===== config.mk =====
export PLATFORM = asap7
export DESIGN_NAME = pipeline_hazard_ctrl_flat
export DESIGN_NICKNAME = d
export VERILOG_FILES = /design/src/rtl/pipeline_hazard_ctrl_if.sv /design/src/rtl/pipeline_hazard_ctrl.sv /design/src/flat_wrapper.sv
export SDC_FILE = /design/constraint.sdc
export NUM_CORES = 1
export LEC_CHECK = 0
export ABC_AREA = 1
export BUFFER_PORTS_ARGS = -buffer_cell BUFx2_ASAP7_75t_R
export CORE_ASPECT_RATIO = 1.5
export CORE_MARGIN = 0.5
export CORE_UTILIZATION = 55
export CORNER = BC
export CTS_BUF_LIST = BUFx8_ASAP7_75t_R
export DETAILED_ROUTE_END_ITERATION = 12
export GPL_TIMING_DRIVEN = 1
export HOLD_SLACK_MARGIN = 5.0
export PLACE_DENSITY_LB_ADDON = 0.08
export SLEW_MARGIN = 20
export SYNTH_ARGS = -nofsm -noshare
export SYNTH_HDL_FRONTEND = slang
export SYNTH_SLANG_ARGS = --single-unit
export TNS_END_PERCENT = 5

===== constraint.sdc =====
# times in ps, capacitances in fF
create_clock -name CLK -period 280 [get_ports CLK]
set_input_delay 56 -clock CLK [delete_from_list [all_inputs] [get_ports CLK]]
set_output_delay 56 -clock CLK [all_outputs]
set_load 2 [all_outputs]

===== src/rtl/pipeline_hazard_ctrl_if.sv =====
// rtl/pipeline_hazard_ctrl_if.sv - Pipeline-side bundle for the hazard/stall sequencer
//
// Purpose: groups the latch status inputs and the load/flush/redirect controls of
//          pipeline_hazard_ctrl into one interface.
// Modports:
//   master : pipeline side; drives latch status, branch resolution, stall and trap requests
//   slave  : sequencer side; drives the load enables, bubble/flush, PC select, ack, state, counter
// Signals:
//   DE_V, DE_IR[31:0], EXE_V, EXE_IR[31:0]   DE / EXE latch contents
//   EXE_BR_V, EXE_BR_TAKEN                   branch/JALR resolution from EXE
//   V_MEM_STALL, TRAP_REQ, CNT_CLR           front-end freeze, trap request, counter clear
//   LD_PC, LD_DE, DE_BUBBLE, FLUSH_DE        load enables and squash controls
//   PC_SEL[1:0], TRAP_ACK, CTRL_STATE[1:0]   next-PC select, trap accept pulse, sequencer state
//   STALL_CNT[CNT_W-1:0]                     saturating stall-cycle count
interface pipeline_hazard_ctrl_if #(
    parameter int CNT_W = 32
);
    logic             DE_V;
    logic [31:0]      DE_IR;
    logic             EXE_V;
    logic [31:0]      EXE_IR;
    logic             EXE_BR_V;
    logic             EXE_BR_TAKEN;
    logic             V_MEM_STALL;
    logic             TRAP_REQ;
    logic             CNT_CLR;
    logic             LD_PC;
    logic             LD_DE;
    logic             DE_BUBBLE;
    logic             FLUSH_DE;
    logic [1:0]       PC_SEL;
    logic             TRAP_ACK;
    logic [1:0]       CTRL_STATE;
    logic [CNT_W-1:0] STALL_CNT;

    modport master (
        output DE_V, DE_IR, EXE_V, EXE_IR, EXE_BR_V, EXE_BR_TAKEN,
               V_MEM_STALL, TRAP_REQ, CNT_CLR,
        input  LD_PC, LD_DE, DE_BUBBLE, FLUSH_DE, PC_SEL, TRAP_ACK,
               CTRL_STATE, STALL_CNT
    );

    modport slave (
        input  DE_V, DE_IR, EXE_V, EXE_IR, EXE_BR_V, EXE_BR_TAKEN,
               V_MEM_STALL, TRAP_REQ, CNT_CLR,
        output LD_PC, LD_DE, DE_BUBBLE, FLUSH_DE, PC_SEL, TRAP_ACK,
               CTRL_STATE, STALL_CNT
    );
endinterface


===== src/rtl/pipeline_hazard_ctrl.sv =====
// rtl/pipeline_hazard_ctrl.sv - Stall/flush sequencer for the fetch/decode/execute front end
//
// Purpose: detects load-use hazards, holds fetch while EXE resolves branches/JALR, drains
//          the pipe on traps and counts stall cycles (saturating).
// Parameters:
//   TRAP_DRAIN : drain cycles after the trap-accept cycle (>=1)
//   CNT_W      : width of STALL_CNT (must match the interface CNT_W)
// Ports:
//   CLK        : clock, all state updates on posedge
//   RESET_N    : asynchronous active-low reset
//   bus        : pipeline_hazard_ctrl_if.slave, latch status in, pipeline controls out
module pipeline_hazard_ctrl #(
    parameter int TRAP_DRAIN = 2,
    parameter int CNT_W      = 32
) (
    input  logic                    CLK,
    input  logic                    RESET_N,
    pipeline_hazard_ctrl_if.slave   bus
);

    typedef enum logic [1:0] {
        S_RUN        = 2'b00,
        S_BR_WAIT    = 2'b01,
        S_TRAP_DRAIN = 2'b10
    } state_t;

    localparam int DW = (TRAP_DRAIN < 2) ? 1 : $clog2(TRAP_DRAIN + 1);
    localparam logic [DW-1:0] DRAIN_INIT = DW'(TRAP_DRAIN);

    localparam logic [6:0] OP_BRANCH = 7'b1100011;
    localparam logic [6:0] OP_JALR   = 7'b1100111;
    localparam logic [6:0] OP_LUI    = 7'b0110111;
    localparam logic [6:0] OP_AUIPC  = 7'b0010111;
    localparam logic [6:0] OP_JAL    = 7'b1101111;
    localparam logic [6:0] OP_OP     = 7'b0110011;
    localparam logic [6:0] OP_OP32   = 7'b0111011;
    localparam logic [6:0] OP_STORE  = 7'b0100011;
    localparam logic [6:0] OP_LOAD   = 7'b0000011;

    state_t           state_q, state_d;
    logic [DW-1:0]    drain_q, drain_d;
    logic [CNT_W-1:0] cnt_q, cnt_d;

    logic       ld_pc, ld_de, de_bubble, flush_de, trap_ack;
    logic [1:0] pc_sel;

    // ---------------------------------------------------------------- decode
    logic [6:0] de_op, exe_op;
    logic [4:0] de_rs1, de_rs2, exe_rd;
    logic       br_de, uses_rs1, uses_rs2, ld_use;
    logic       unused_ir_bits;

    assign de_op  = bus.DE_IR[6:0];
    assign de_rs1 = bus.DE_IR[19:15];
    assign de_rs2 = bus.DE_IR[24:20];
    assign exe_op = bus.EXE_IR[6:0];
    assign exe_rd = bus.EXE_IR[11:7];

    assign unused_ir_bits = &{1'b0, bus.DE_IR[31:25], bus.DE_IR[14:7], bus.EXE_IR[31:12]};

    assign br_de    = bus.DE_V && ((de_op == OP_BRANCH) || (de_op == OP_JALR));
    assign uses_rs1 = !((de_op == OP_LUI) || (de_op == OP_AUIPC) || (de_op == OP_JAL));
    assign uses_rs2 = (de_op == OP_OP) || (de_op == OP_OP32) ||
                      (de_op == OP_STORE) || (de_op == OP_BRANCH);

    // A load in EXE whose destination feeds the DE instruction; x0 never creates a dependency.
    assign ld_use = bus.DE_V && bus.EXE_V && (exe_op == OP_LOAD) && (exe_rd != 5'd0) &&
                    (((exe_rd == de_rs1) && uses_rs1) || ((exe_rd == de_rs2) && uses_rs2));

    // ------------------------------------------------------ control outputs
    always_comb begin
        ld_pc     = 1'b0;
        ld_de     = 1'b0;
        de_bubble = 1'b0;
        flush_de  = 1'b0;
        pc_sel    = 2'b00;
        trap_ack  = 1'b0;
        state_d   = state_q;
        drain_d   = drain_q;

        if (!RESET_N) begin
            // Outputs must reach safe values while reset is held, without waiting for a clock.
            flush_de = 1'b1;
            state_d  = S_RUN;
            drain_d  = '0;
        end else if (bus.V_MEM_STALL) begin
            // Whole front end frozen: everything idle, state and drain count hold.
        end else if (bus.TRAP_REQ) begin
            ld_pc     = 1'b1;
            pc_sel    = 2'b10;
            flush_de  = 1'b1;
            de_bubble = 1'b1;
            trap_ack  = 1'b1;
            state_d   = S_TRAP_DRAIN;
            drain_d   = DRAIN_INIT;
        end else begin
            unique case (state_q)
                S_RUN: begin
                    if (ld_use) begin
                        // One bubble is enough: the load leaves EXE and the match disappears.
                        de_bubble = 1'b1;
                    end else if (br_de) begin
                        // Move the branch into EXE and empty DE until it resolves.
                        ld_de    = 1'b1;
                        flush_de = 1'b1;
                        state_d  = S_BR_WAIT;
                    end else begin
                        ld_pc = 1'b1;
                        ld_de = 1'b1;
                    end
                end
                S_BR_WAIT: begin
                    flush_de = 1'b1;
                    if (bus.EXE_BR_V) begin
                        ld_pc   = 1'b1;
                        pc_sel  = bus.EXE_BR_TAKEN ? 2'b01 : 2'b00;
                        state_d = S_RUN;
                    end
                end
                S_TRAP_DRAIN: begin
                    flush_de  = 1'b1;
                    de_bubble = 1'b1;
                    drain_d   = drain_q - DW'(1);
                    if (drain_q <= DW'(1)) begin
                        drain_d = '0;
                        state_d = S_RUN;
                    end
                end
                default: begin
                    state_d = S_RUN;
                    drain_d = '0;
                end
            endcase
        end
    end

    // --------------------------------------------------------- stall counter
    logic stall_inc;

    assign stall_inc = !ld_de || de_bubble || (state_q != S_RUN);

    always_comb begin
        cnt_d = cnt_q;
        if (bus.CNT_CLR) begin
            cnt_d = '0;
        end else if (stall_inc && !(&cnt_q)) begin
            cnt_d = cnt_q + 1'b1;
        end
    end

    // --------------------------------------------------------------- state
    always_ff @(posedge CLK or negedge RESET_N) begin
        if (!RESET_N) begin
            state_q <= S_RUN;
            drain_q <= '0;
            cnt_q   <= '0;
        end else begin
            state_q <= state_d;
            drain_q <= drain_d;
            cnt_q   <= cnt_d;
        end
    end

    // --------------------------------------------------------------- outputs
    assign bus.LD_PC      = ld_pc;
    assign bus.LD_DE      = ld_de;
    assign bus.DE_BUBBLE  = de_bubble;
    assign bus.FLUSH_DE   = flush_de;
    assign bus.PC_SEL     = pc_sel;
    assign bus.TRAP_ACK   = trap_ack;
    assign bus.CTRL_STATE = state_q;
    assign bus.STALL_CNT  = cnt_q;

endmodule

===== src/flat_wrapper.sv =====
// flat-port wrapper written by rule: the top's interface ports become plain ports
module pipeline_hazard_ctrl_flat 
#(
    parameter int TRAP_DRAIN = 2,
    parameter int CNT_W      = 32
)
  (CLK, RESET_N, bus_DE_V, bus_DE_IR, bus_EXE_V, bus_EXE_IR, bus_EXE_BR_V, bus_EXE_BR_TAKEN, bus_V_MEM_STALL, bus_TRAP_REQ, bus_CNT_CLR, bus_LD_PC, bus_LD_DE, bus_DE_BUBBLE, bus_FLUSH_DE, bus_PC_SEL, bus_TRAP_ACK, bus_CTRL_STATE, bus_STALL_CNT);
  pipeline_hazard_ctrl_if #(.CNT_W(CNT_W)) bus_i ();
  input  logic CLK;
  input  logic RESET_N;
  input wire logic [$bits(bus_i.DE_V)-1:0] bus_DE_V;
  input wire logic [$bits(bus_i.DE_IR)-1:0] bus_DE_IR;
  input wire logic [$bits(bus_i.EXE_V)-1:0] bus_EXE_V;
  input wire logic [$bits(bus_i.EXE_IR)-1:0] bus_EXE_IR;
  input wire logic [$bits(bus_i.EXE_BR_V)-1:0] bus_EXE_BR_V;
  input wire logic [$bits(bus_i.EXE_BR_TAKEN)-1:0] bus_EXE_BR_TAKEN;
  input wire logic [$bits(bus_i.V_MEM_STALL)-1:0] bus_V_MEM_STALL;
  input wire logic [$bits(bus_i.TRAP_REQ)-1:0] bus_TRAP_REQ;
  input wire logic [$bits(bus_i.CNT_CLR)-1:0] bus_CNT_CLR;
  output wire logic [$bits(bus_i.LD_PC)-1:0] bus_LD_PC;
  output wire logic [$bits(bus_i.LD_DE)-1:0] bus_LD_DE;
  output wire logic [$bits(bus_i.DE_BUBBLE)-1:0] bus_DE_BUBBLE;
  output wire logic [$bits(bus_i.FLUSH_DE)-1:0] bus_FLUSH_DE;
  output wire logic [$bits(bus_i.PC_SEL)-1:0] bus_PC_SEL;
  output wire logic [$bits(bus_i.TRAP_ACK)-1:0] bus_TRAP_ACK;
  output wire logic [$bits(bus_i.CTRL_STATE)-1:0] bus_CTRL_STATE;
  output wire logic [$bits(bus_i.STALL_CNT)-1:0] bus_STALL_CNT;
  assign bus_i.DE_V = bus_DE_V;
  assign bus_i.DE_IR = bus_DE_IR;
  assign bus_i.EXE_V = bus_EXE_V;
  assign bus_i.EXE_IR = bus_EXE_IR;
  assign bus_i.EXE_BR_V = bus_EXE_BR_V;
  assign bus_i.EXE_BR_TAKEN = bus_EXE_BR_TAKEN;
  assign bus_i.V_MEM_STALL = bus_V_MEM_STALL;
  assign bus_i.TRAP_REQ = bus_TRAP_REQ;
  assign bus_i.CNT_CLR = bus_CNT_CLR;
  assign bus_LD_PC = bus_i.LD_PC;
  assign bus_LD_DE = bus_i.LD_DE;
  assign bus_DE_BUBBLE = bus_i.DE_BUBBLE;
  assign bus_FLUSH_DE = bus_i.FLUSH_DE;
  assign bus_PC_SEL = bus_i.PC_SEL;
  assign bus_TRAP_ACK = bus_i.TRAP_ACK;
  assign bus_CTRL_STATE = bus_i.CTRL_STATE;
  assign bus_STALL_CNT = bus_i.STALL_CNT;
  pipeline_hazard_ctrl #(.TRAP_DRAIN(TRAP_DRAIN), .CNT_W(CNT_W)) u_core (.CLK(CLK), .RESET_N(RESET_N), .bus(bus_i));
endmodule

===== asap7_excerpts/config.mk =====
# From asap7/config.mk (excerpt)
# A value set with ?= is a default, which the design's own settings replace.
export DONT_USE_CELLS          = *x1p*_ASAP7* *xp*_ASAP7*
export DONT_USE_CELLS          += SDF* ICG*
export PLACE_DENSITY ?= 0.60
export MIN_ROUTING_LAYER       ?= M2
export MIN_CLK_ROUTING_LAYER   ?= M4
export MAX_ROUTING_LAYER       ?= M7

===== asap7_excerpts/tech.lef =====
# From asap7/lef/asap7_tech_1x_201209.lef (excerpt)
LAYER M1
  TYPE ROUTING ;
  DIRECTION VERTICAL ;
  PITCH 0.036 ;
  WIDTH 0.018 ;
END M1
LAYER M2
  TYPE ROUTING ;
  DIRECTION HORIZONTAL ;
  WIDTH 0.018 ;
  PITCH 0.045 0.036 ;
END M2
LAYER M3
  TYPE ROUTING ;
  DIRECTION VERTICAL ;
  PITCH 0.036 ;
  WIDTH 0.018 ;
END M3
LAYER M4
  TYPE ROUTING ;
  DIRECTION HORIZONTAL ;
  PITCH 0.048 ;
  WIDTH 0.024 ;
END M4
LAYER M5
  TYPE ROUTING ;
  DIRECTION VERTICAL ;
  PITCH 0.048 ;
  WIDTH 0.024 ;
END M5
LAYER M6
  TYPE ROUTING ;
  DIRECTION HORIZONTAL ;
  PITCH 0.064 ;
  WIDTH 0.032 ;
END M6
LAYER M7
  TYPE ROUTING ;
  DIRECTION VERTICAL ;
  PITCH 0.064 ;
  WIDTH 0.032 ;
  TYPE ROUTING ;
  DIRECTION VERTICAL ;
END M7
# From asap7/lef/asap7sc7p5t_28_R_1x_220121a.lef (excerpt)
SITE asap7sc7p5t
  CLASS CORE ;
  SIZE 0.054 BY 0.270 ;
END asap7sc7p5t

===== asap7_excerpts/setRC.tcl =====
# From asap7/setRC.tcl (excerpt)
# Resistance in kohm and capacitance in fF, per um of wire. Final timing uses extracted values instead.
set_layer_rc -layer M2 -resistance 4.62311E-02 -capacitance 1.84542E-01
set_layer_rc -layer M3 -resistance 3.63251E-02 -capacitance 1.53955E-01
set_layer_rc -layer M4 -resistance 2.03083E-02 -capacitance 1.89434E-01
set_layer_rc -layer M5 -resistance 1.93005E-02 -capacitance 1.71593E-01
set_layer_rc -layer M6 -resistance 1.18619E-02 -capacitance 1.76146E-01
set_layer_rc -layer M7 -resistance 1.25311E-02 -capacitance 1.47030E-01
set_wire_rc -signal -resistance 3.23151E-02 -capacitance 1.73323E-01
set_wire_rc -clock -resistance 5.13971E-02 -capacitance 1.44549E-01

===== asap7_excerpts/cells.lib =====
/* An excerpt, not the whole library; the values are those that the flow read. It holds, for a
   selection of cell families, the type with the most total area after synthesis of the first run.
   Some cells of the worst setup path after synthesis of the first run are included. Some of that
   path's arcs have their delay table, with only the index points near the path's slews and loads.
   Further tables are examples, with their first few index points only. All files have the units and
   conditions of the first. Other cells, attributes and tables are omitted. */
/* asap7/lib/NLDM/asap7sc7p5t_INVBUF_RVT_FF_nldm_220122.lib.gz */
library (asap7sc7p5t_INVBUF_RVT_FF_nldm_211120) {
  delay_model : table_lookup;
  capacitive_load_unit (1,ff);
  leakage_power_unit : "1pW";
  time_unit : "1ps";
  voltage_unit : "1V";
  input_threshold_pct_fall : 50;
  input_threshold_pct_rise : 50;
  nom_temperature : 0;
  nom_voltage : 0.77;
  output_threshold_pct_fall : 50;
  output_threshold_pct_rise : 50;
  slew_lower_threshold_pct_fall : 10;
  slew_lower_threshold_pct_rise : 10;
  slew_upper_threshold_pct_fall : 90;
  slew_upper_threshold_pct_rise : 90;
  operating_conditions (PVT_0P77V_0C) {
    process : 1;
    temperature : 0;
    voltage : 0.77;
  }
  lu_table_template (delay_template_7x7_x1) {
    variable_1 : input_net_transition;
    variable_2 : total_output_net_capacitance;
  }
  cell (BUFx6f_ASAP7_75t_R) {
    area : 0.1458;
    pin (Y) {
      direction : output;
      function : "A";
      timing () {
        related_pin : "A";
        timing_sense : positive_unate;
        timing_type : combinational;
        cell_fall (delay_template_7x7_x1) {
          index_1 ("20, 40, 80");
          index_2 ("5.76, 11.52");
          values ( \
            "18.0847, 20.795", \
            "22.59, 25.426", \
            "28.9333, 31.9833" \
          );
        }
      }
    }
    pin (A) {
      direction : input;
      capacitance : 1.33316;
      rise_capacitance : 1.33316;
      fall_capacitance : 1.32962;
    }
  }
  cell (INVx2_ASAP7_75t_R) {
    area : 0.05832;
    pin (Y) {
      direction : output;
      function : "!A";
      timing () {
        related_pin : "A";
        timing_sense : negative_unate;
        timing_type : combinational;
        cell_rise (delay_template_7x7_x1) {
          index_1 ("10, 20, 40");
          index_2 ("1.44, 2.88");
          values ( \
            "6.27745, 8.52927", \
            "8.25895, 11.2629", \
            "10.978, 14.9511" \
          );
        }
      }
    }
    pin (A) {
      direction : input;
      capacitance : 1.32045;
      rise_capacitance : 1.31949;
      fall_capacitance : 1.32045;
    }
  }
}
/* asap7/lib/NLDM/asap7sc7p5t_SIMPLE_RVT_FF_nldm_211120.lib.gz */
library (asap7sc7p5t_SIMPLE_RVT_FF_nldm_250407) {
  lu_table_template (delay_template_7x7) {
    variable_1 : input_net_transition;
    variable_2 : total_output_net_capacitance;
  }
  power_lut_template (power_template_7x7) {
    variable_1 : input_transition_time;
    variable_2 : total_output_net_capacitance;
  }
  cell (NAND2x1_ASAP7_75t_R) {
    area : 0.08748;
    cell_leakage_power : 73.0228;
    leakage_power () {
      value : 73.0228;
    }
    pin (Y) {
      direction : output;
      function : "(!A) + (!B)";
      timing () {
        related_pin : "B";
        timing_sense : negative_unate;
        timing_type : combinational;
        cell_rise (delay_template_7x7) {
          index_1 ("5, 10, 20, 40");
          index_2 ("0.72, 1.44");
          values ( \
            "6.22961, 8.31209", \
            "7.80387, 9.91639", \
            "10.0462, 12.84", \
            "13.3297, 16.99" \
          );
        }
      }
      internal_power () {
        related_pin : "B";
        rise_power (power_template_7x7) {
          index_1 ("5, 10");
          index_2 ("0.72, 1.44, 2.88");
          values ( \
            "0.258992, 0.283162, 0.305277", \
            "0.236216, 0.257186, 0.281577" \
          );
        }
      }
    }
    pin (A) {
      direction : input;
      capacitance : 1.07898;
      rise_capacitance : 1.07898;
      fall_capacitance : 1.04531;
    }
    pin (B) {
      direction : input;
      capacitance : 1.08055;
      rise_capacitance : 1.07894;
      fall_capacitance : 1.08055;
    }
  }
  cell (NOR2x1_ASAP7_75t_R) {
    area : 0.08748;
    cell_leakage_power : 45.8729;
    leakage_power () {
      value : 45.8729;
    }
    pin (Y) {
      direction : output;
      function : "(!A * !B)";
    }
    pin (A) {
      direction : input;
      capacitance : 1.08944;
      rise_capacitance : 1.05275;
      fall_capacitance : 1.08944;
    }
    pin (B) {
      direction : input;
      capacitance : 1.10419;
      rise_capacitance : 1.10419;
      fall_capacitance : 1.10223;
    }
  }
  cell (NOR2x2_ASAP7_75t_R) {
    area : 0.1458;
    pin (Y) {
      direction : output;
      function : "(!A * !B)";
      timing () {
        related_pin : "B";
        timing_sense : negative_unate;
        timing_type : combinational;
        cell_fall (delay_template_7x7) {
          index_1 ("10, 20, 40");
          index_2 ("5.76, 11.52, 23.04");
          values ( \
            "12.7118, 19.545, 33.0224", \
            "15.7468, 22.679, 36.2024", \
            "20.1329, 28.7236, 42.6161" \
          );
        }
      }
    }
    pin (A) {
      direction : input;
      capacitance : 2.10831;
      rise_capacitance : 2.03878;
      fall_capacitance : 2.10831;
    }
    pin (B) {
      direction : input;
      capacitance : 2.22658;
      rise_capacitance : 2.22658;
      fall_capacitance : 2.22236;
    }
  }
}
/* asap7/lib/NLDM/asap7sc7p5t_SEQ_RVT_FF_nldm_220123.lib */
library (asap7sc7p5t_SEQ_RVT_FF_nldm_220123) {
  lu_table_template (delay_template_7x7) {
    variable_1 : input_net_transition;
    variable_2 : total_output_net_capacitance;
  }
  power_lut_template (passive_power_template_7x1) {
    variable_1 : input_transition_time;
  }
  cell (DFFASRHQNx1_ASAP7_75t_R) {
    area : 0.37908;
    leakage_power () {
      value : 190.671;
    }
    pin (QN) {
      direction : output;
      function : "IQN";
      timing () {
        related_pin : "CLK";
        timing_sense : non_unate;
        timing_type : rising_edge;
        cell_rise (delay_template_7x7) {
          index_1 ("5, 10");
          index_2 ("2.88, 5.76");
          values ( \
            "46.3054, 55.9834", \
            "47.8334, 57.5094" \
          );
        }
      }
    }
    pin (CLK) {
      direction : input;
      capacitance : 0.503152;
      rise_capacitance : 0.503152;
      fall_capacitance : 0.502958;
      internal_power () {
        when : "(!D * !RESETN * !SETN * !QN)";
        rise_power (passive_power_template_7x1) {
          index_1 ("5, 10");
          values ( \
            "0.3345, 0.32966" \
          );
        }
      }
    }
    pin (D) {
      direction : input;
      capacitance : 0.623429;
      rise_capacitance : 0.623429;
      fall_capacitance : 0.620511;
    }
    pin (RESETN) {
      direction : input;
      capacitance : 0.802909;
      rise_capacitance : 0.802909;
      fall_capacitance : 0.800303;
    }
    pin (SETN) {
      direction : input;
      capacitance : 1.16446;
      rise_capacitance : 1.16211;
      fall_capacitance : 1.16446;
    }
    ff (IQN,IQNN) {
      clear : "!SETN";
      clocked_on : "CLK";
      next_state : "!D";
      preset : "!RESETN";
    }
  }
}

The excerpt's cells in the synthesized netlist of the first run
- instances and area (library cell ; count ; total area (um^2)):
    DFFASRHQNx1 ; 36 ; 13.647
    NAND2x1 ; 106 ; 9.273
    NOR2x1 ; 55 ; 4.811
    NOR2x2 ; 3 ; 0.437
    BUFx6f ; 2 ; 0.292
    INVx2 ; 5 ; 0.292
    types not in the excerpt (23) ; 229 ; 21.870
    total ; 436 ; 50.622

Cell delays on the worst setup path before layout of the first run
No wires, ideal clock.
- path kind: register -> register
- clock arrival at the launching flip-flop: 0.0 ps
- arc by arc (library cell ; timing arc ; edges ; input slew (ps) ; fanout ; load (fF) ; arc delay (ps)):
    DFFASRHQNx1 ; CLK -> QN ; rise -> rise ; 0.0 ; 4 ; 4.85 ; 51.4
    NOR2x2 ; A -> Y ; rise -> fall ; 38.7 ; 4 ; 4.45 ; 19.3
    NAND2x2 ; A -> Y ; fall -> rise ; 22.1 ; 5 ; 6.30 ; 20.2
    NOR2x2 ; A -> Y ; rise -> fall ; 26.3 ; 2 ; 3.97 ; 15.8
    NAND3x2 ; A -> Y ; fall -> rise ; 18.2 ; 6 ; 7.53 ; 20.4
    NOR2x2 ; B -> Y ; rise -> fall ; 35.0 ; 8 ; 7.40 ; 21.4
    NAND2x1 ; B -> Y ; fall -> rise ; 26.2 ; 1 ; 1.10 ; 12.7
    NOR2x1 ; B -> Y ; rise -> fall ; 20.0 ; 2 ; 2.56 ; 14.7
    INVx2 ; A -> Y ; fall -> rise ; 17.9 ; 2 ; 2.30 ; 9.6
    AOI21x1 ; A1 -> Y ; rise -> fall ; 11.4 ; 8 ; 9.40 ; 25.7
    BUFx6f ; A -> Y ; fall -> fall ; 49.1 ; 10 ; 10.81 ; 26.6
    NAND2x1 ; B -> Y ; fall -> rise ; 13.9 ; 1 ; 1.08 ; 9.9
    NAND2x1 ; B -> Y ; rise -> fall ; 17.7 ; 1 ; 0.62 ; 6.9
- data arrival time: 254.3 ps
- data required time: 274.2 ps
- slack: 19.9 ps

==> flow_summary.html, run 1 <==
<table>
<tr><th>Metric</th><th>Value</th></tr>
<tr><th colspan="2">Global route</th></tr>
<tr><td>First-pass GRT wire length</td><td>roughly 1600 um</td></tr>
<tr><td>Total overflow reported by the global router</td><td>0</td></tr>
<tr><td>Tot GR Track Use</td><td>0.1104</td></tr>
<tr><td>Pin count of the biggest net entering global routing</td><td>between 40 and 50</td></tr>
<tr><td>Vias in the first global route</td><td>3830</td></tr>
<tr><th colspan="2">Synthesis</th></tr>
<tr><td>Count of cell types in the netlist</td><td>29</td></tr>
<tr><td>Mapped Cells</td><td>around 440</td></tr>
<tr><td>Most frequent cells after synthesis</td><td>106 x NAND2x1, 64 x INVx1, 55 x NOR2x1, 36 x DFFASRHQNx1, 32 x OAI21x1</td></tr>
<tr><td>Sequential area share after synthesis</td><td>0.2696</td></tr>
<tr><td>Top cell type by total area after synthesis</td><td>DFFASRHQNx1</td></tr>
<tr><td>Share of synthesized registers carrying an async set or reset</td><td>1.000</td></tr>
<tr><td>Netlist area before placement</td><td>50.62 sq um</td></tr>
<tr><td>Avg Synthesized Cell Area</td><td>0.1161 sq um</td></tr>
<tr><td>Yosys top cell area share</td><td>0.2696</td></tr>
<tr><td>Leading cell types by total area after synthesis</td><td>DFFASRHQNx1 27%, NAND2x1 18%, NOR2x1 9.5%</td></tr>
<tr><td>Top_reg_cell synth</td><td>DFFASRHQNx1</td></tr>
<tr><td>Most frequently used cell type in the post-synthesis netlist</td><td>NAND2x1</td></tr>
<tr><td>Total number of yosys warnings</td><td>1</td></tr>
<tr><td>Flip-flop and latch count after synthesis</td><td>36</td></tr>
<tr><th colspan="2">Floorplan</th></tr>
<tr><td>Floorplan die area</td><td>112.6 sq um</td></tr>
<tr><td>Die Ht</td><td>roughly 13 um</td></tr>
<tr><td>Effective utilization at floorplan</td><td>0.5607</td></tr>
<tr><td>Top Ports</td><td>between 100 and 150</td></tr>
<tr><td>Placement row count</td><td>43</td></tr>
<tr><td>Horiz. Die Dim</td><td>between 8 and 9 um</td></tr>
<tr><td>Core area</td><td>90.28 sq um</td></tr>
<tr><th colspan="2">Clocking</th></tr>
<tr><td>Buffers inserted during post-CTS setup optimization</td><td>0</td></tr>
<tr><td>Number of buffers created by CTS</td><td>5</td></tr>
<tr><td>Clock tree from TritonCTS</td><td>built</td></tr>
<tr><td>Count of instances resized after the clock tree is built</td><td>0</td></tr>
<tr><td>Clock Root Buffer</td><td>BUFx8</td></tr>
<tr><td>Source-to-sink clock delay at the later pin of the worst-skew pair</td><td>between 30 and 40 ps</td></tr>
<tr><td>H-tree depth</td><td>2</td></tr>
<tr><td>CTS Hold Bufs</td><td>0</td></tr>
<tr><td>Longest Clk Path Bufs</td><td>2</td></tr>
<tr><td>Clk pin slew, worst setup/hold paths</td><td>about 12 ps</td></tr>
<tr><td>CTS Sinks</td><td>36</td></tr>
<tr><th colspan="2">Layout</th></tr>
<tr><td>Final cell utilization of the core</td><td>0.6783</td></tr>
<tr><td>Fraction of final layout cells sized beyond drive strength 1</td><td>0.2509</td></tr>
<tr><td>Antenna cell count</td><td>0</td></tr>
<tr><td>Fill cells</td><td>580</td></tr>
<tr><td>Net total in the final layout</td><td>approximately 620</td></tr>
<tr><td>P&amp;R area growth vs syn</td><td>20.97%</td></tr>
<tr><th colspan="2">Timing</th></tr>
<tr><td>Endpoints failing setup</td><td>0</td></tr>
<tr><td>Max Clock Freq</td><td>3.784 GHz</td></tr>
<tr><td>Setup TNS after final layout</td><td>0 ps</td></tr>
<tr><td>Tmin final</td><td>~260 ps</td></tr>
<tr><td>Worst-Margin Slew</td><td>roughly 120 ps</td></tr>
<tr><td>Maximum clock skew at final layout</td><td>1.961 ps</td></tr>
<tr><td>Relative slew slack</td><td>0.6362</td></tr>
<tr><td>Ratio of final minimum period to clock period</td><td>0.9437</td></tr>
<tr><td>Number of max-slew violations in the final report</td><td>0</td></tr>
<tr><td>Final setup margin</td><td>approximately 16 ps</td></tr>
<tr><td>Final hold viol count</td><td>0</td></tr>
<tr><td>RSZ-0062 raised after global routing</td><td>no</td></tr>
<tr><th colspan="2">Status</th></tr>
<tr><td>Result of the run</td><td>finished, final reports clean</td></tr>
<tr><th colspan="2">Route</th></tr>
<tr><td>Drt drc</td><td>0</td></tr>
<tr><td>Detail Route Antenna Nets</td><td>0</td></tr>
<tr><td>Post-detailed-routing wire length</td><td>between 900 and 1000 um</td></tr>
<tr><td>Routed len/inst</td><td>about 1.5 um</td></tr>
<tr><td>Total number of vias</td><td>3801</td></tr>
<tr><td>Count of TritonRoute iterations in the first routing pass</td><td>3</td></tr>
<tr><td>Via-to-Cell Ratio</td><td>~6.0</td></tr>
<tr><td>Iteration-0 DRC count of the detailed router</td><td>55</td></tr>
<tr><th colspan="2">Setup path</th></tr>
<tr><td>Required arrival time at the worst endpoint</td><td>about 220 ps</td></tr>
<tr><td>Critical path fanouts, max</td><td>4</td></tr>
<tr><td>Worst Path Class, Setup</td><td>primary input to primary output</td></tr>
<tr><td>Nature of the critical path endpoint</td><td>primary output</td></tr>
<tr><td>Reg-to-reg critical path startpoint</td><td>u_core.bus.STALL_CNT[1]$_DFFE_PN0P_</td></tr>
<tr><td>Reg2reg setup slack</td><td>a little under 20 ps</td></tr>
<tr><td>Crit start category</td><td>primary input</td></tr>
<tr><td>Worst R2R End</td><td>u_core.bus.STALL_CNT[11]$_DFFE_PN0P_</td></tr>
<tr><td>Signal arrival time at the worst endpoint</td><td>about 210 ps</td></tr>
<tr><td>R2R depth</td><td>11</td></tr>
<tr><th colspan="2">Power and ir drop</th></tr>
<tr><td>Cell leakage power</td><td>between 30 and 40 nW</td></tr>
<tr><td>Worst vdd ir</td><td>between 3 and 4 mV</td></tr>
<tr><td>Power density over cell area</td><td>7558 mW/mm^2</td></tr>
<tr><td>Overall power of the completed layout</td><td>0.4628 mW</td></tr>
<tr><th colspan="2">Min path</th></tr>
<tr><td>Worst min path class</td><td>primary input to asynchronous set/reset pin</td></tr>
<tr><th colspan="2">Place</th></tr>
<tr><td>Port Buffer Count</td><td>slightly below 80</td></tr>
<tr><td>Place WS</td><td>around 15 ps</td></tr>
<tr><td>Estimated wirelength of the detail-placed design</td><td>about 750 um</td></tr>
<tr><td>Final weighted congestion of routability-driven global placement</td><td>approximately 0.55</td></tr>
<tr><th colspan="2">Run</th></tr>
<tr><td>Max-cap violations</td><td>0</td></tr>
</table>
[worst max path at each step]
stage / from / end / depth (start not counted)
after detailed placement: bus_EXE_IR[9] / bus_DE_BUBBLE / 10
after floorplan: u_core.bus.STALL_CNT[0]$_DFFE_PN0P_ / u_core.bus.STALL_CNT[17]$_DFFE_PN0P_ / 12
after global routing: u_core.bus.STALL_CNT[1]$_DFFE_PN0P_ / u_core.bus.STALL_CNT[11]$_DFFE_PN0P_ / 11
after CTS: bus_EXE_IR[9] / bus_DE_BUBBLE / 10
final: bus_EXE_IR[9] / bus_DE_BUBBLE / 10
after global placement: bus_EXE_IR[9] / bus_DE_BUBBLE / 10
[layout make-up]
cell class,instances,area [sq um],share of cell area
Sequential cell,36,13.65,0.2229
Tie cell,36,1.575,0.02571
Multi-Input combinational cell,315,32.60,0.5324
Tap cell,86,2.508,0.04095
Timing Repair Buffer,86,6.678,0.1090
Clock inverter,2,0.08748,0.001429
Clock buffer,6,1.050,0.01714
Inverter,69,3.091,0.05048
[metrics by stage]
step / std cells / cell area (sq um) / hold WS (ps)
5_1_grt: 636 / 61.24 / 38.72
6_report: 636 / 61.24 / 37.52
2_1_floorplan: 471 / 52.15 / 39.10
3_3_place_gp: 628 / 60.10 / 42.65
4_1_cts: 636 / 61.24 / 40.79
3_5_place_dp: 628 / 60.10 / 43.60
[cell usage in the layout, fill, tap and decap left out, drive strengths merged]
| cell type | count |
|---|---|
| OA21 | 3 |
| AOI22 | 1 |
| AO21 | 9 |
| XNOR2 | 8 |
| NAND3 | 9 |
| AND4 | 5 |
| AND3 | 17 |
| OA22 | 1 |
| NOR3 | 11 |
| AOI21 | 24 |
| NAND2 | 107 |
| INV | 71 |
| AND2 | 15 |
| AOI211 | 1 |
| BUF | 92 |
| OA211 | 2 |
| OAI21 | 32 |
| AND5 | 2 |
| NOR2 | 58 |
| OR3 | 2 |
| DFFASRHQN | 36 |
| OAI22 | 1 |
| TIEHI | 36 |
| XOR2 | 7 |
[state kept, by name, summed over array words and instances (netlist names)]
register and count:
u_core.bus.CTRL_STATE 2, u_core.bus.STALL_CNT 32, u_core.drain_q 2
[logic make-up after synthesis]
| logic type | synth area share |
|---|---|
| and+or+nand+nor | 0.4291 |
| buffers and inverters | 0.08554 |
| AOI/OAI and AO/OA | 0.1673 |
| DFF | 0.2696 |
| xor gates and xnor gates | 0.04752 |
| other | 0.0008641 |
[critical path, stage by stage]
cell	delay (ps)
BUFx2	14
INVx1	15
NOR2x1	11
NOR2x1	13
NAND3x1	17
NOR2x1	13
OAI21x1	19
NOR2x1	10
OA211x2	22
BUFx2	16
[layer usage]
metal  wire length, um  GRT usage  vias to the layer above
M1                   -          -                     1546
M2                 307     0.2142                     2049
M3                 537     0.2576                      171
M4                  72    0.02980                       35
M5                  22    0.02861                        0
M6                   0          0                        0
M7                   0          0                        -
[report_power, final]
| part | internal [mW] | switching, mW | leakage [nW] |
|---|---|---|---|
| Clock | 0.0984 | 0.0708 | 0.946 |
| Sequential | 0.127 | 0.0114 | 3.64 |
| Combinational | 0.0617 | 0.0937 | 28.3 |
Note: power is estimated with default switching activity, not from simulation.
==> run 2: changes to the inputs <==
--- a/config.mk
+++ b/config.mk
@@ -13,7 +13,7 @@
 export CORNER = BC
 export CTS_BUF_LIST = BUFx8_ASAP7_75t_R
 export DETAILED_ROUTE_END_ITERATION = 12
-export GPL_TIMING_DRIVEN = 1
+export GPL_TIMING_DRIVEN = 0
 export HOLD_SLACK_MARGIN = 5.0
 export PLACE_DENSITY_LB_ADDON = 0.08
 export SLEW_MARGIN = 20
==> constraint.sdc (replaced) <==
# times in ps, capacitances in fF
create_clock -name CLK -period 271 [get_ports CLK]
set_input_delay 54.2 -clock CLK [delete_from_list [all_inputs] [get_ports CLK]]
set_output_delay 54.2 -clock CLK [all_outputs]
set_load 2 [all_outputs]
==> flow_summary.html, run 2 (synthesized netlist as in run 1, its figures left out) <==
<table>
<tr><th>Metric</th><th>Value</th></tr>
<tr><th colspan="2">Status</th></tr>
<tr><td>Result of the run</td><td>finished, final reports clean</td></tr>
<tr><th colspan="2">Place</th></tr>
<tr><td>Place WS</td><td>-52.37 ps</td></tr>
<tr><td>Port Buffer Count</td><td>76</td></tr>
<tr><td>Placed cell count</td><td>between 600 and 700</td></tr>
<tr><td>Dpl cell area</td><td>around 60 sq um</td></tr>
<tr><td>Estimated wirelength of the detail-placed design</td><td>a little under 800 um</td></tr>
<tr><td>Final weighted congestion of routability-driven global placement</td><td>about 0.56</td></tr>
<tr><th colspan="2">Floorplan</th></tr>
<tr><td>Floorplan die area</td><td>roughly 110 sq um</td></tr>
<tr><td>Placement row count</td><td>43</td></tr>
<tr><td>Effective utilization at floorplan</td><td>0.5607</td></tr>
<tr><td>Horiz. Die Dim</td><td>~8.8 um</td></tr>
<tr><td>Core area</td><td>between 90 and 100 sq um</td></tr>
<tr><td>Die Ht</td><td>12.75 um</td></tr>
<tr><td>Top Ports</td><td>114</td></tr>
<tr><th colspan="2">Route</th></tr>
<tr><td>Total number of vias</td><td>a little under 4000</td></tr>
<tr><td>Iteration-0 DRC count of the detailed router</td><td>30</td></tr>
<tr><td>M4 wire length</td><td>about 77 um</td></tr>
<tr><td>Detail Route Antenna Nets</td><td>0</td></tr>
<tr><td>Count of TritonRoute iterations in the first routing pass</td><td>3</td></tr>
<tr><td>Post-detailed-routing wire length</td><td>968 um</td></tr>
<tr><td>Drt drc</td><td>0</td></tr>
<tr><td>Via-to-Cell Ratio</td><td>5.940</td></tr>
<tr><td>Routed len/inst</td><td>1.494 um</td></tr>
<tr><td>DRT M2 WL</td><td>315 um</td></tr>
<tr><td>Sum of M3 wire segment lengths after detailed routing</td><td>between 500 and 600 um</td></tr>
<tr><th colspan="2">Timing</th></tr>
<tr><td>Ratio of final minimum period to clock period</td><td>0.9853</td></tr>
<tr><td>Worst-Margin Slew</td><td>between 80 and 90 ps</td></tr>
<tr><td>Final setup margin</td><td>3.976 ps</td></tr>
<tr><td>Max Clock Freq</td><td>between 3 and 4 GHz</td></tr>
<tr><td>Final hold viol count</td><td>0</td></tr>
<tr><td>Number of max-slew violations in the final report</td><td>0</td></tr>
<tr><td>Endpoints failing setup</td><td>0</td></tr>
<tr><td>Tmin final</td><td>approximately 270 ps</td></tr>
<tr><td>RSZ-0062 raised after global routing</td><td>yes</td></tr>
<tr><td>Worst hold slack after final layout</td><td>~30 ps</td></tr>
<tr><td>Maximum clock skew at final layout</td><td>about 1.6 ps</td></tr>
<tr><td>Relative slew slack</td><td>0.7301</td></tr>
<tr><th colspan="2">Layout</th></tr>
<tr><td>Max FFs per register</td><td>32</td></tr>
<tr><td>Area of all placed cells without fillers</td><td>a little over 60 sq um</td></tr>
<tr><td>P&amp;R area growth vs syn</td><td>22.90%</td></tr>
<tr><td>Filler-free cell count of the finished design</td><td>roughly 650</td></tr>
<tr><td>Sequential Area</td><td>13.65 sq um</td></tr>
<tr><td>Total area of multi-input combinational cells</td><td>32.79 sq um</td></tr>
<tr><td>Most frequent cells in the layout</td><td>105 x NAND2x1, 85 x BUFx2, 66 x INVx1</td></tr>
<tr><td>Net total in the final layout</td><td>about 630</td></tr>
<tr><td>Most common cell after layout, fill and taps aside</td><td>NAND2x1</td></tr>
<tr><td>Antenna cell count</td><td>0</td></tr>
<tr><td>Fraction of final layout cells sized beyond drive strength 1</td><td>0.2705</td></tr>
<tr><td>Fill cells</td><td>between 500 and 600</td></tr>
<tr><th colspan="2">Clocking</th></tr>
<tr><td>Clk pin slew, worst setup/hold paths</td><td>roughly 11 ps</td></tr>
<tr><td>Number of buffers created by CTS</td><td>5</td></tr>
<tr><td>Clock tree from TritonCTS</td><td>built</td></tr>
<tr><td>CTS Sinks</td><td>36</td></tr>
<tr><td>CTS Hold Bufs</td><td>0</td></tr>
<tr><td>Source-to-sink clock delay at the later pin of the worst-skew pair</td><td>36 ps</td></tr>
<tr><td>Clock Root Buffer</td><td>BUFx8</td></tr>
<tr><td>H-tree depth</td><td>2</td></tr>
<tr><td>Longest Clk Path Bufs</td><td>2</td></tr>
<tr><th colspan="2">Setup path</th></tr>
<tr><td>Critical path buffer and inverter count</td><td>3</td></tr>
<tr><td>Nature of the critical path endpoint</td><td>primary output</td></tr>
<tr><td>Critical path fanouts, max</td><td>4</td></tr>
<tr><td>Crit path max-delay family</td><td>simple AND/OR/NAND/NOR gates</td></tr>
<tr><td>Sequence of cells on the critical path</td><td>BUFx2, INVx1, NOR2x1, NOR2x1, NAND3x1, NOR2x1, OAI21x1, NOR2x1, OA211x2, BUFx2</td></tr>
<tr><td>Required arrival time at the worst endpoint</td><td>217 ps</td></tr>
<tr><td>Worst Path Class, Setup</td><td>primary input to primary output</td></tr>
<tr><td>CP dominant cell by count</td><td>NOR2x1</td></tr>
<tr><td>Signal arrival time at the worst endpoint</td><td>213 ps</td></tr>
<tr><td>Biggest cell delay along the critical path</td><td>roughly 22 ps</td></tr>
<tr><td>Crit start category</td><td>primary input</td></tr>
<tr><td>Critical-path cell with the highest stage delay</td><td>OAI21x1</td></tr>
<tr><th colspan="2">Global route</th></tr>
<tr><td>Tot GR Track Use</td><td>0.1130</td></tr>
<tr><td>Total overflow reported by the global router</td><td>0</td></tr>
<tr><td>Pin count of the biggest net entering global routing</td><td>between 40 and 50</td></tr>
<tr><td>Vias in the first global route</td><td>3894</td></tr>
<tr><td>First-pass GRT wire length</td><td>between 1500 and 2000 um</td></tr>
<tr><th colspan="2">Power and ir drop</th></tr>
<tr><td>Sw Ratio</td><td>0.3781</td></tr>
<tr><td>Net load switching power</td><td>between 0.15 and 0.2 mW</td></tr>
<tr><td>Cell leakage power</td><td>~34 nW</td></tr>
<tr><td>Sequential cell fraction of total power</td><td>0.290</td></tr>
<tr><td>Clock share of power</td><td>0.357</td></tr>
<tr><td>Worst vdd ir</td><td>around 4.1 mV</td></tr>
<tr><td>Comb power frac</td><td>0.352</td></tr>
<tr><td>Internal Power</td><td>~0.30 mW</td></tr>
<tr><td>Power density over cell area</td><td>7762 mW/mm^2</td></tr>
<tr><th colspan="2">Min path</th></tr>
<tr><td>Worst min path class</td><td>primary input to asynchronous set/reset pin</td></tr>
<tr><th colspan="2">Run</th></tr>
<tr><td>Max-cap violations</td><td>0</td></tr>
</table>
run 2: power by group through the flow:
stage,Clock (mW),Combinational (mW),Sequential (mW)
detailed placement,0,0.157,0.146
CTS,0.175,0.166,0.141
global route,0.183,0.178,0.141
global placement,0,0.156,0.146
finish,0.173,0.170,0.140
floorplan,0,0.115,0.145
run 2: repair_timing:
item / 4_1_cts / 5_1_grt
pin swaps: 1 / 1
resized for setup: 3 / 4
endpoints found under the setup margin: 35 / 31
setup buffers: 2 / 5
run 2: worst paths after layout:
path | from | endpoint | slack (ps) | depth (start not counted)
max in group asynchronous | RESET_N | u_core.bus.STALL_CNT[22]$_DFFE_PN0P_ | 220 | 1
min in group CLK | bus_TRAP_REQ | u_core.bus.CTRL_STATE[1]$_DFFE_PN0P_ | 44 | 3
hold / removal | RESET_N | u_core.bus.STALL_CNT[3]$_DFFE_PN0P_ | 30 | 1
hold reg to reg | u_core.bus.CTRL_STATE[1]$_DFFE_PN0P_ | u_core.bus.CTRL_STATE[1]$_DFFE_PN0P_ | 44 | 1
setup / recovery | bus_EXE_IR[9] | bus_DE_BUBBLE | 4 | 10
setup reg to reg | u_core.bus.STALL_CNT[0]$_DFFE_PN0P_ | u_core.bus.STALL_CNT[5]$_DFFE_PN0P_ | 13 | 11
run 2: metal layers:
metal  vias to the layer above  track usage  part of all wire
M5                           0      0.03047             0.025
M4                          33      0.03201             0.080
M7                           -            0                 0
M3                         183       0.2658              0.57
M6                           0            0                 0
M1                        1569            -                 -
M2                        2064       0.2138              0.33
run 2: metrics by stage:
| stage | utilization | TNS (ps) | total power, mW |
|---|---|---|---|
| 5_1_grt | 0.6891 | -2.971 | 0.5016 |
| 4_1_cts | 0.6823 | -101.6 | 0.4819 |
| 2_1_floorplan | - | 0 | 0.2602 |
| 3_5_place_dp | 0.6668 | -1443 | 0.3038 |
| 3_3_place_gp | 0.6668 | -1378 | 0.3020 |
| 6_report | 0.6891 | 0 | 0.4829 |
run 2: final cells by class:
class                   count  share of cell area
well taps                  86             0.04031
flip-flops and latches     36              0.2194
tie cells                  36             0.02531
repair buffers             83             0.09937
multi-input cells         315              0.5271
clock buffers               6             0.01687
clock inverters             2            0.001406
inverters                  69             0.04968
plain buffers              15             0.02062
run 2: worst reg2reg max path, stage by stage, from the launching register on:
cell and delay (ps):
DFFASRHQNx1 49, NOR2x2 18, NAND2x2 21, NOR2x2 17
NAND3x2 22, NOR2x2 19, NAND2x1 11, NOR2x1 17
AOI21x1 18, BUFx3 26, OAI21x1 15, NAND2x1 11
==> run 3: changes to the inputs <==
--- a/config.mk
+++ b/config.mk
@@ -9,13 +9,14 @@
 export BUFFER_PORTS_ARGS = -buffer_cell BUFx2_ASAP7_75t_R
 export CORE_ASPECT_RATIO = 1.5
 export CORE_MARGIN = 0.5
-export CORE_UTILIZATION = 55
+export CORE_UTILIZATION = 45
 export CORNER = BC
 export CTS_BUF_LIST = BUFx8_ASAP7_75t_R
 export DETAILED_ROUTE_END_ITERATION = 12
 export GPL_TIMING_DRIVEN = 0
 export HOLD_SLACK_MARGIN = 5.0
 export PLACE_DENSITY_LB_ADDON = 0.08
+export REMOVE_ABC_BUFFERS = 1
 export SLEW_MARGIN = 20
 export SYNTH_ARGS = -nofsm -noshare
 export SYNTH_HDL_FRONTEND = slang
==> flow_summary.html, run 3 (synthesized netlist as in run 1, its figures left out) <==
<table>
<tr><th>Metric</th><th>Value</th></tr>
<tr><th colspan="2">Clocking</th></tr>
<tr><td>H-tree depth</td><td>2</td></tr>
<tr><td>Longest Clk Path Bufs</td><td>2</td></tr>
<tr><td>CTS Sinks</td><td>36</td></tr>
<tr><td>Source-to-sink clock delay at the later pin of the worst-skew pair</td><td>approximately 37 ps</td></tr>
<tr><td>Clk pin slew, worst setup/hold paths</td><td>about 12 ps</td></tr>
<tr><td>Number of buffers created by CTS</td><td>5</td></tr>
<tr><td>Clock tree from TritonCTS</td><td>built</td></tr>
<tr><td>CTS Hold Bufs</td><td>0</td></tr>
<tr><td>Clock Root Buffer</td><td>BUFx8</td></tr>
<tr><th colspan="2">Setup path</th></tr>
<tr><td>Required arrival time at the worst endpoint</td><td>a little over 300 ps</td></tr>
<tr><td>Critical path buffer and inverter count</td><td>3</td></tr>
<tr><td>Reg2reg setup slack</td><td>8 ps</td></tr>
<tr><td>Crit path max-delay family</td><td>simple AND/OR/NAND/NOR gates</td></tr>
<tr><td>Signal arrival time at the worst endpoint</td><td>approximately 300 ps</td></tr>
<tr><td>CP dominant cell by count</td><td>NAND2x1</td></tr>
<tr><td>Path length in cells of the critical path</td><td>13</td></tr>
<tr><td>Worst Path Class, Setup</td><td>flip-flop to flip-flop</td></tr>
<tr><td>Biggest cell delay along the critical path</td><td>around 53 ps</td></tr>
<tr><td>Nature of the critical path endpoint</td><td>flip-flop</td></tr>
<tr><td>Critical path fanouts, max</td><td>10</td></tr>
<tr><td>R2R depth</td><td>13</td></tr>
<tr><td>Crit start category</td><td>flip-flop</td></tr>
<tr><td>Sequence of cells on the critical path</td><td>NOR2x1, NAND2x1, NOR2x2, NAND3x2, NOR2x2, NAND2x1, NOR2x1, INVx2, AOI21x1, BUFx6f, BUFx12f, NAND2x1, NAND2x1</td></tr>
<tr><td>Critical-path cell with the highest stage delay</td><td>DFFASRHQNx1</td></tr>
<tr><td>Worst R2R End</td><td>u_core.bus.STALL_CNT[15]$_DFFE_PN0P_</td></tr>
<tr><td>Reg-to-reg critical path startpoint</td><td>u_core.bus.STALL_CNT[4]$_DFFE_PN0P_</td></tr>
<tr><th colspan="2">Global route</th></tr>
<tr><td>First-pass GRT wire length</td><td>between 1500 and 2000 um</td></tr>
<tr><td>Vias in the first global route</td><td>between 3000 and 4000</td></tr>
<tr><td>Tot GR Track Use</td><td>0.09587</td></tr>
<tr><td>Total overflow reported by the global router</td><td>0</td></tr>
<tr><td>Pin count of the biggest net entering global routing</td><td>43</td></tr>
<tr><th colspan="2">Route</th></tr>
<tr><td>Post-detailed-routing wire length</td><td>986 um</td></tr>
<tr><td>Sum of M3 wire segment lengths after detailed routing</td><td>about 560 um</td></tr>
<tr><td>Drt drc</td><td>0</td></tr>
<tr><td>Iteration-0 DRC count of the detailed router</td><td>59</td></tr>
<tr><td>DRT M2 WL</td><td>around 320 um</td></tr>
<tr><td>Detail Route Antenna Nets</td><td>0</td></tr>
<tr><td>M4 wire length</td><td>about 71 um</td></tr>
<tr><td>Count of TritonRoute iterations in the first routing pass</td><td>2</td></tr>
<tr><td>Routed len/inst</td><td>between 1.5 and 2 um</td></tr>
<tr><td>Via-to-Cell Ratio</td><td>roughly 6</td></tr>
<tr><td>Total number of vias</td><td>3872</td></tr>
<tr><th colspan="2">Timing</th></tr>
<tr><td>Maximum clock skew at final layout</td><td>between 2 and 2.5 ps</td></tr>
<tr><td>Max Clock Freq</td><td>roughly 3.8 GHz</td></tr>
<tr><td>Worst-Margin Slew</td><td>~210 ps</td></tr>
<tr><td>Number of max-slew violations in the final report</td><td>0</td></tr>
<tr><td>Relative slew slack</td><td>0.3419</td></tr>
<tr><td>Ratio of final minimum period to clock period</td><td>0.9701</td></tr>
<tr><td>Final setup margin</td><td>8.094 ps</td></tr>
<tr><td>Tmin final</td><td>262.9 ps</td></tr>
<tr><td>Final hold viol count</td><td>0</td></tr>
<tr><td>Endpoints failing setup</td><td>0</td></tr>
<tr><th colspan="2">Floorplan</th></tr>
<tr><td>Floorplan die area</td><td>roughly 140 sq um</td></tr>
<tr><td>Die Ht</td><td>about 14 um</td></tr>
<tr><td>Core area</td><td>109.0 sq um</td></tr>
<tr><td>Effective utilization at floorplan</td><td>0.4646</td></tr>
<tr><td>Top Ports</td><td>~110</td></tr>
<tr><td>Placement row count</td><td>47</td></tr>
<tr><td>Horiz. Die Dim</td><td>around 9.7 um</td></tr>
<tr><th colspan="2">Place</th></tr>
<tr><td>Estimated wirelength of the detail-placed design</td><td>between 700 and 800 um</td></tr>
<tr><td>Port Buffer Count</td><td>between 70 and 80</td></tr>
<tr><td>Place WS</td><td>-72.74 ps</td></tr>
<tr><td>Dpl cell area</td><td>60.04 sq um</td></tr>
<tr><td>Final weighted congestion of routability-driven global placement</td><td>0.5475</td></tr>
<tr><th colspan="2">Min path</th></tr>
<tr><td>Worst min path class</td><td>primary input to asynchronous set/reset pin</td></tr>
<tr><th colspan="2">Layout</th></tr>
<tr><td>Fill cells</td><td>665</td></tr>
<tr><td>Fraction of final layout cells sized beyond drive strength 1</td><td>0.2653</td></tr>
<tr><td>Total area of multi-input combinational cells</td><td>approximately 33 sq um</td></tr>
<tr><td>Max FFs per register</td><td>32</td></tr>
<tr><td>Most common cell after layout, fill and taps aside</td><td>NAND2x1</td></tr>
<tr><td>Area of all placed cells without fillers</td><td>62.15 sq um</td></tr>
<tr><td>Most frequent cells in the layout</td><td>105 x NAND2x1, 77 x BUFx2, 63 x INVx1</td></tr>
<tr><td>Sequential Area</td><td>between 10 and 15 sq um</td></tr>
<tr><td>P&amp;R area growth vs syn</td><td>22.78%</td></tr>
<tr><td>Net total in the final layout</td><td>626</td></tr>
<tr><td>Antenna cell count</td><td>0</td></tr>
<tr><th colspan="2">Status</th></tr>
<tr><td>Result of the run</td><td>finished, final reports clean</td></tr>
<tr><th colspan="2">Power and ir drop</th></tr>
<tr><td>Worst vdd ir</td><td>roughly 3.3 mV</td></tr>
<tr><td>Cell leakage power</td><td>around 34 nW</td></tr>
<tr><td>Power density over cell area</td><td>~7500 mW/mm^2</td></tr>
<tr><th colspan="2">Run</th></tr>
<tr><td>Max-cap violations</td><td>0</td></tr>
</table>
-- run 3: how the worst max path moves through the flow --
| stage | from | endpoint | slack, ps |
|---|---|---|---|
| finish | u_core.bus.STALL_CNT[4]$_DFFE_PN0P_ | u_core.bus.STALL_CNT[15]$_DFFE_PN0P_ | 8 |
| global route | u_core.bus.STALL_CNT[1]$_DFFE_PN0P_ | u_core.bus.STALL_CNT[11]$_DFFE_PN0P_ | -2 |
| CTS | bus_EXE_IR[9] | bus_LD_DE | 5 |
| detailed placement | RESET_N | u_core.bus.STALL_CNT[13]$_DFFE_PN0P_ | -73 |
| global placement | RESET_N | u_core.bus.STALL_CNT[29]$_DFFE_PN0P_ | -106 |
| floorplan | u_core.bus.STALL_CNT[0]$_DFFE_PN0P_ | u_core.bus.STALL_CNT[10]$_DFFE_PN0P_ | -44 |
-- run 3: metrics by stage --
stage	TNS, ps	hold WS (ps)	utilization	std cells	total power [mW]
floorplan	-1327	37.30	-	456	0.2494
global placement	-3007	43.09	0.5446	628	0.2975
detailed placement	-1806	43.28	0.5511	632	0.3016
CTS	0	31.62	0.5648	644	0.4712
global route	-12.16	31.48	0.5705	648	0.4854
finish	0	30.11	0.5705	648	0.4687
-- run 3: area by class of cell --
class	instances	share of cell area
clock buffers	5	0.01407
clock inverters	3	0.002815
inverters	69	0.05020
multi-input cells	315	0.5276
flip-flops and latches	36	0.2196
well taps	94	0.04410
tie cells	36	0.02533
repair buffers	90	0.1164
-- run 3: worst register-to-register path, delay by kind of cell (launching register included) --
family,cells,stage delay (ps)
and+or+nand+nor,9,141
buffers and inverters,3,55
DFF,1,53
AOI/OAI and AO/OA,1,10
-- run 3: layer usage --
layer  global-route usage  vias up  share of wire
M5                0.02957        0          0.031
M3                 0.2250      191           0.57
M1                      -     1553              -
M7                      0        -              0
M6                      0        0              0
M2                 0.1795     2091           0.32
M4                0.02421       37          0.072
-- run 3: power by group --
group          total (mW)  switching, mW  internal, mW
Sequential          0.143         0.0117         0.131
Combinational       0.163         0.0978        0.0648
Clock               0.164         0.0761        0.0875
Total               0.469          0.186         0.283
-- run 3: timing repair --
item / 4_1_cts / 5_1_grt
setup endpoints to repair: 34 / 22
endpoints found under the hold margin: 0 / 0
setup buffers: 4 / 4
resized for setup: 4 / 3
pin swaps: 2 / 5
